===== src/rtl/esn_reservoir_seq.sv =====
// Echo-state-network reservoir update engine, time-multiplexed onto one MAC.
// Computes x[t+1] = act(W*x[t] + Win*u[t]) one product per cycle, row by row,
// into a shadow buffer; the visible state only changes on the commit cycle.
//
// Ports:
//   clk, rst            clock, synchronous active-high reset
//   w_we/w_row/w_col/   run-time weight write; w_col==N addresses Win[row]
//   w_data
//   w_err               one-cycle pulse: last write was dropped
//   clear_state         zero the state vector (IDLE only, beats u_valid)
//   u_valid/u_ready/    input sample handshake
//   u_data
//   x_valid             one-cycle pulse: x_state holds a fresh state
//   x_state             neuron i at [i*DW +: DW]
//   busy                update in progress
module esn_reservoir_seq #(
  parameter int N    = 7,
  parameter int DW   = 16,
  parameter int FRAC = 8,
  parameter int ACT  = 0
) (
  input  logic                     clk,
  input  logic                     rst,
  input  logic                     w_we,
  input  logic [$clog2(N)-1:0]     w_row,
  input  logic [$clog2(N+1)-1:0]   w_col,
  input  logic [DW-1:0]            w_data,
  output logic                     w_err,
  input  logic                     clear_state,
  input  logic                     u_valid,
  output logic                     u_ready,
  input  logic [DW-1:0]            u_data,
  output logic                     x_valid,
  output logic [N*DW-1:0]          x_state,
  output logic                     busy
);

  localparam int RW = $clog2(N);
  localparam int CW = $clog2(N+1);
  // Sum of N+1 full-width products cannot overflow this width.
  localparam int AW = 2*DW + CW;

  localparam logic signed [AW-1:0] SAT_MAX  = {{(AW-DW+1){1'b0}}, {(DW-1){1'b1}}};
  localparam logic signed [AW-1:0] SAT_MIN  = {{(AW-DW+1){1'b1}}, {(DW-1){1'b0}}};
  localparam logic signed [AW-1:0] CLIP_MAX = AW'(1) << FRAC;
  localparam logic signed [AW-1:0] CLIP_MIN = -CLIP_MAX;

  typedef enum logic [1:0] {S_IDLE, S_MAC, S_COMMIT} state_e;

  state_e                  state_q;
  logic [RW-1:0]           row_q;
  logic [CW-1:0]           col_q;
  logic signed [AW-1:0]    acc_q;
  logic [DW-1:0]           u_q;
  logic [N-1:0][DW-1:0]    x_q;
  logic [N-1:0][DW-1:0]    shadow_q;
  logic                    x_valid_q;
  logic                    w_err_q;

  // Weight store: row-major, column N holds the input weight. Not reset.
  logic signed [DW-1:0]    w_mem [N][N+1];

  logic                    w_ok;
  logic signed [DW-1:0]    op;
  logic signed [DW-1:0]    wt;
  logic signed [2*DW-1:0]  prod;
  logic signed [AW-1:0]    sum_d;
  logic signed [AW-1:0]    shifted;
  logic [DW-1:0]           act_d;

  assign w_ok = (state_q == S_IDLE) && (int'(w_row) < N) && (int'(w_col) <= N);

  always_ff @(posedge clk) begin
    if (w_we && w_ok) w_mem[w_row][w_col] <= w_data;
  end

  // Operand mux: old state for recurrent columns, latched sample for column N.
  always_comb begin
    op = $signed(u_q);
    for (int i = 0; i < N; i++)
      if (col_q == CW'(i)) op = $signed(x_q[i]);
  end

  assign wt      = w_mem[row_q][col_q];
  assign prod    = op * wt;
  assign sum_d   = acc_q + {{CW{prod[2*DW-1]}}, prod};
  assign shifted = sum_d >>> FRAC;  // floor toward -inf

  always_comb begin
    act_d = shifted[DW-1:0];
    if (ACT == 1) begin
      if (shifted > CLIP_MAX)      act_d = CLIP_MAX[DW-1:0];
      else if (shifted < CLIP_MIN) act_d = CLIP_MIN[DW-1:0];
    end else begin
      if (shifted > SAT_MAX)       act_d = SAT_MAX[DW-1:0];
      else if (shifted < SAT_MIN)  act_d = SAT_MIN[DW-1:0];
    end
  end

  always_ff @(posedge clk) begin
    if (rst) begin
      state_q   <= S_IDLE;
      row_q     <= '0;
      col_q     <= '0;
      acc_q     <= '0;
      u_q       <= '0;
      x_q       <= '0;
      shadow_q  <= '0;
      x_valid_q <= 1'b0;
      w_err_q   <= 1'b0;
    end else begin
      x_valid_q <= 1'b0;
      w_err_q   <= w_we && !w_ok;
      case (state_q)
        S_IDLE: begin
          if (clear_state) begin
            x_q <= '0;
          end else if (u_valid) begin
            u_q     <= u_data;
            row_q   <= '0;
            col_q   <= '0;
            acc_q   <= '0;
            state_q <= S_MAC;
          end
        end
        S_MAC: begin
          if (col_q == CW'(N)) begin
            for (int i = 0; i < N; i++)
              if (row_q == RW'(i)) shadow_q[i] <= act_d;
            acc_q <= '0;
            col_q <= '0;
            if (row_q == RW'(N-1)) state_q <= S_COMMIT;
            else                   row_q   <= row_q + 1'b1;
          end else begin
            acc_q <= sum_d;
            col_q <= col_q + 1'b1;
          end
        end
        S_COMMIT: begin
          x_q       <= shadow_q;
          x_valid_q <= 1'b1;
          state_q   <= S_IDLE;
        end
        default: state_q <= S_IDLE;
      endcase
    end
  end

  assign u_ready = (state_q == S_IDLE) && !clear_state;
  assign busy    = (state_q != S_IDLE);
  assign x_valid = x_valid_q;
  assign w_err   = w_err_q;
  assign x_state = x_q;

endmodule


===== config.mk =====
export PLATFORM = ihp-sg13g2
export DESIGN_NAME = esn_reservoir_seq
export DESIGN_NICKNAME = d
export VERILOG_FILES = /design/src/rtl/esn_reservoir_seq.sv
export SDC_FILE = /design/constraint.sdc
export NUM_CORES = 2
export LEC_CHECK = 0
export BUFFER_PORTS_ARGS = -buffer_cell sg13g2_buf_1
export CAP_MARGIN = 15
export CORE_UTILIZATION = 30
export DETAILED_ROUTE_END_ITERATION = 7
export PLACE_DENSITY = 0.54
export SLEW_MARGIN = 20
export SYNTH_ARGS = -nofsm -noshare
export SYNTH_HDL_FRONTEND = slang
export SYNTH_SLANG_ARGS = --single-unit

===== constraint.sdc =====
create_clock -name clk -period 8.55 [get_ports clk]
set_input_delay 0.4275 -clock clk [delete_from_list [all_inputs] [get_ports clk]]
set_output_delay 0.4275 -clock clk [all_outputs]
set_load 0.02 [all_outputs]

# == After elaboration in Yosys (flattened, before gate mapping) ==
# Memory sizes are Yosys's and may differ from the RTL's. A register that Yosys moved wholly into a read port is not among the register bits.
# Index checks and enable logic that the tools add are counted.
# classes
muxes,37
add_sub_neg,3
n_eq_ne,21
n_reduce_logical,25
mul,1
bitwise_logic,3
n_lt_le_gt_ge,6
# op_table
cell,n
one-hot mux 112 bit (2 select lines),1
two-way mux 16 bit,12
two-way mux 128 bit,1
two-way mux 112 bit,1
two-way mux 35 bit,3
one-hot mux 35 bit (2 select lines),1
binary-select mux 16 bit (select 3 bit),1
demux 16 bit (select 3 bit),1
adder 35 bit,1
multiplier 16 x 16 -> 32 bit,1
"greater-than comparator 27 x 16 -> 1 bit, second input constant",1
"less-than comparator 27 x 16 -> 1 bit, second input constant",1
AND reduction 3 bit,9
"== test 3 bit, second input constant",7
two-way mux 3 bit,7
"== test 3 x 2 -> 1 bit, second input constant",4
"inequality test 2 bit, second input constant",6
one-hot mux 3 bit (2 select lines),2
"greater-or-equal comparator 4 bit, second input constant",2
two-way mux 2 bit,4
inverter 3 -> 4 bit,2
"adder 3 x 1 -> 3 bit, second input constant",2
"== test 3 x 1 -> 1 bit, second input constant",2
logical NOT 3 bit,2
14 further kinds,22
# word_totals
wordCells,118
out_inout_bits,116
ramBits,896
n_memories,1
register_bits,285
# memory_table
memory,words,width,read_ports,rd_ports_with_merged_regs,wr,line,rtl
w_mem,7,128,1,1,1,61,logic signed [DW-1:0] w_mem [N][N+1];

# == Longest topological paths before layout ==
# logic_depth
ltp_word,13
ltp_mapped,63
depth_no_buf,41

# == Worst setup path after synthesis ==
# Ideal clock, no wire load.
# synth_timing
path_kind,reg2reg
from,register (tool-made name)
to,register shadow_q[69] (netlist bit)
stages_incl_launch_ff,59
path_slack_ns,2.160
n_path_buf,18
setup_ns,0.139
synth_period_minus_slack_ns,6.390
arrival_time_ns,6.251
cell_sequence,dfrbpq_1 -> buf_16 -> buf_16 -> buf_16 -> buf_16 -> buf_8 -> buf_8 -> buf_16 -> mux4_1 -> mux4_1 -> nor3_1 -> or4_1 -> buf_2 -> or2_1 -> o21ai_1 -> xnor2_1 -> xnor2_1 -> xnor2_1 -> [23 not listed] -> o21ai_1 -> a21oi_1 -> o21ai_1 -> a21oi_2 -> o21ai_1 -> a21o_2 -> a21o_1 -> buf_8 -> a22oi_1 -> nor4_2 -> xnor2_1 -> buf_8 -> nand3_1 -> buf_4 -> a21o_1 -> buf_8 -> buf_16 -> a221oi_1
# synth_rtl
element,line,rtl
end signal: indexed assignment,129,if (row_q == RW'(i)) shadow_q[i] <= act_d;
end: declaration,56,logic [N-1:0][DW-1:0] shadow_q;

# == Worst setup path after layout ==
# layout_timing
from,register col_q[0]
to,register shadow_q[40] (netlist bit)
# layout_via
elab_chain_cells,13
elab_cells_between_ends,26
cone_classes,add/sub: 1; mul: 1; order compare: 2; eq/ne: 7; mux: 12; bitwise: 1; reduce/logical: 2
# layout_rtl
element,line,rtl
start: declaration,52,logic [CW-1:0] col_q;
start signal: assignment,136,col_q <= col_q + 1'b1;
logical NOT 3 bit,81,if (col_q == CW'(i)) op = $signed(x_q[i]);
two-way mux 16 bit (7 in series),81,
multiplier 16 x 16 -> 32 bit,85,assign prod = op * wt;
adder 35 bit,86,"assign sum_d = acc_q + {{CW{prod[2*DW-1]}}, prod};"
less-than comparator 27 x 16 -> 1 bit,96,else if (shifted < SAT_MIN) act_d = SAT_MIN[DW-1:0];
two-way mux 16 bit,96,
two-way mux 16 bit,95,if (shifted > SAT_MAX) act_d = SAT_MAX[DW-1:0];
# Several ways; a longest one is shown, not always the timed one. The select of a mux whose other input is x is not followed.
# A chain may end at the register's enable or synchronous reset.

==> impl_metrics.json <==
{
  "antenna_found_initial": 9,
  "synth_area_leaders": "dfrbpq_1 41%, mux2_1 14%, xnor2_1 4.0%",
  "worstSkewPairLatency_ps": 440,
  "drv_fanout": 1,
  "vias": 63300,
  "grt_pass1_wl_um": 528000,
  "yosysMostFrequentCell": "dfrbpq_1",
  "hp-start": "u_data[5]",
  "end_kind": "flop",
  "place_ws_ps": -88.6,
  "nWellTaps": 0,
  "clk_path_buf_depth": 4,
  "fmax_mhz": 123,
  "seq_area_frac_synth_pct": 40.8,
  "cts-root-buf": "buf_16",
  "wire_per_inst_um": 38.5,
  "metal3WireLength_um": 173000,
  "fin_cells": 9745,
  "yosys-top-cells-count": "1184 x dfrbpq_1, 1115 x mux2_1, 625 x buf_1",
  "syn_inst": 8210,
  "top_layer_used": "Metal5",
  "gp_congestion": 0.504,
  "syn_area_per_cell_sq_um": 17.3,
  "setup_viol": 0,
  "synthFlopType": "dfrbpq_1",
  "grt_pass1_vias": 63400,
  "synth-seq-cells": 1184,
  "drt_iter0_markers": 3890,
  "critPathMaxStageDelay_ps": 290,
  "worstPathArrival_ps": 8420,
  "fin_util_pct": 33.5,
  "via_per_inst": 6.50,
  "setup_tns_ps": 0,
  "drc": 0,
  "synth_area_sq_um": 142000,
  "status": "complete, but fails checks",
  "drt_first_pass_iters": 5,
  "crit_path_start": "col_q[0]$_SDFFE_PP0P_",
  "clock-sinks": 1184,
  "cts_max_level": 5,
  "wirelength_um": 375000,
  "pin_count": 159,
  "crit_top_cell": "buf_1",
  "cts_made_buffers": 198,
  "peakVddDrop_v": 0.00249,
  "synth_top_area_share_pct": 40.8,
  "violations": "max-fanout violations",
  "yosys.area.top_type": "dfrbpq_1",
  "cts.clk_slew.worst_paths_ps": 30,
  "worst_slack_ps": 442,
  "dr_wl_metal4_um": 14100,
  "fp.coreArea_sq_um": 471000,
  "die_y_um": 723,
  "track_usage_pct": 8.86,
  "num_rows": 181,
  "wl_metal2_um": 186000,
  "nets": 9775,
  "leakage_uw": 20.4,
  "hold_viol_final": 0,
  "relSlewSlack_pct": 61.2,
  "syn_to_final_growth_pct": 11.1,
  "portBuffers": 158,
  "initial_utilization_pct": 30.2,
  "p_per_area_nw_per_um2": 96.5,
  "dp_cells": 9340,
  "drive_gt1_share_pct": 6.34,
  "startpoint_type": "flop",
  "max-cap-violations": 0,
  "hp-class": "primary input to flop",
  "period_minus_slack_ps": 8110,
  "synth_cell_types": 43,
  "slowest_stage": "mux2_1",
  "tightestPinTransition_ps": 973,
  "critPathMaxFanout": 8,
  "overflow": 0,
  "worstPathRequired_ps": 8860,
  "crit-reg2reg-launch": "col_q[0]$_SDFFE_PP0P_",
  "ant_nets": 0,
  "dp_hpwl_um": 301000,
  "ys_warn_count": 1,
  "fin_crit_sh_pct": 94.8,
  "dieArea_sq_um": 523000,
  "die_x_um": 723,
  "grt_max_degree": 17,
  "finalClockSkew_ps": 18.4,
  "n_fill_cell": 30300,
  "cts_tree": "done",
  "slew_violations": 0,
  "crit_type": "flop to flop"
}
==> placed cells by master, fill, tap and decap left out, types with 88 or more instances in the layout <==
master | netlist | routed
buf_2 | 211 | 181
or2_1 | 88 | 88
mux4_1 | 121 | 121
and3_1 | 131 | 129
nand3_1 | 195 | 195
mux2_1 | 1115 | 1115
nand2b_1 | 193 | 193
a21o_1 | 145 | 140
xnor2_1 | 394 | 394
a21oi_1 | 381 | 369
nor3_1 | 100 | 97
nand2_1 | 544 | 538
and2_1 | 141 | 141
nor2_1 | 512 | 508
o21ai_1 | 535 | 535
xor2_1 | 134 | 134
buf_16 | 32 | 211
dfrbpq_1 | 1184 | 1182
tiehi | 1 | 1184
inv_1 | 258 | 260
a221oi_1 | 160 | 160
a22oi_1 | 292 | 292
buf_1 | 625 | 1012
==> cell families after synthesis <==
kind of cell	synth area share, %
simple gates	14.6
buf+inv	10.4
other cells	0.00511
mux	17.5
flops	40.8
xor+xnor	5.39
compound gates	11.3
==> stage by stage <==
step | instance area (sq um) | hold WS [ps] | power, uW
2_1_floorplan | 151000 | 275 | 9440
3_3_place_gp | 146000 | 291 | 9780
3_5_place_dp | 146000 | 296 | 9810
4_1_cts | 156000 | 3.57 | 15200
5_1_grt | 158000 | 2.38 | 15600
6_report | 158000 | 164 | 15200
==> state kept, by name, summed over array words and instances, names as in the netlist, named ones only <==
| register | count |
|---|---|
| w_mem | 896 |
| shadow_q | 112 |
| x_state | 112 |
| acc_q | 35 |
| u_q | 16 |
| col_q | 3 |
| row_q | 3 |
| state_q | 2 |
| w_err | 1 |
| x_valid | 1 |
==> timing repair <==
action,CTS,global route
hold endpoints to repair,1,3
setup endpoints to repair,47,114
setup buffers,10,179
hold buffers,1,3
pin swaps,7,115
resized for setup,3,82
==> worst paths after layout <==
check                           cells after the start                         to  slack, ps
worst max-delay path                               54  shadow_q[40]$_SDFFE_PP0P_        440
worst min-delay path                                3        u_q[5]$_SDFFE_PP0P_        160
worst max register to register                     54  shadow_q[40]$_SDFFE_PP0P_        440
worst min register to register                      2       u_q[14]$_SDFFE_PP0P_        300
==> critical path: cells and delay by family, from the launching register on <==
kind,cells,cell delay (ps)
AO/OA/AOI/OAI,21,2850
buffers and inverters,13,2240
AND/OR/NAND/NOR,16,1990
XOR/XNOR,3,420
multiplexers,1,290
flip-flops,1,200
==> area by class of cell <==
class / count / area (sq um) / share of cell area, %
sequential: 1184 / 58000 / 36.7
clock buffer: 210 / 9530 / 6.03
tie: 1184 / 8590 / 5.44
multi-input combinational: 5616 / 69600 / 44.1
inverter: 266 / 1470 / 0.931
timing repair buffer: 1282 / 10600 / 6.73
antenna: 1 / 5.44 / 0.00345
clock inverter: 2 / 10.9 / 0.00690
==> report_power, final <==
part	internal [uW]	total, uW	switching [uW]
logic	640	1490	846
clock network	3570	5410	1820
registers	8160	8330	169
total	12400	15200	2840
==> per-layer routing <==
layer / vias to the layer above / global-route usage (%)
Metal5: - / 0.123
Metal4: 58 / 0.403
Metal3: 1860 / 15.1
Metal2: 30200 / 20.2
Metal1: 31200 / -
No activity file was read; power rests on OpenSTA's default activity.
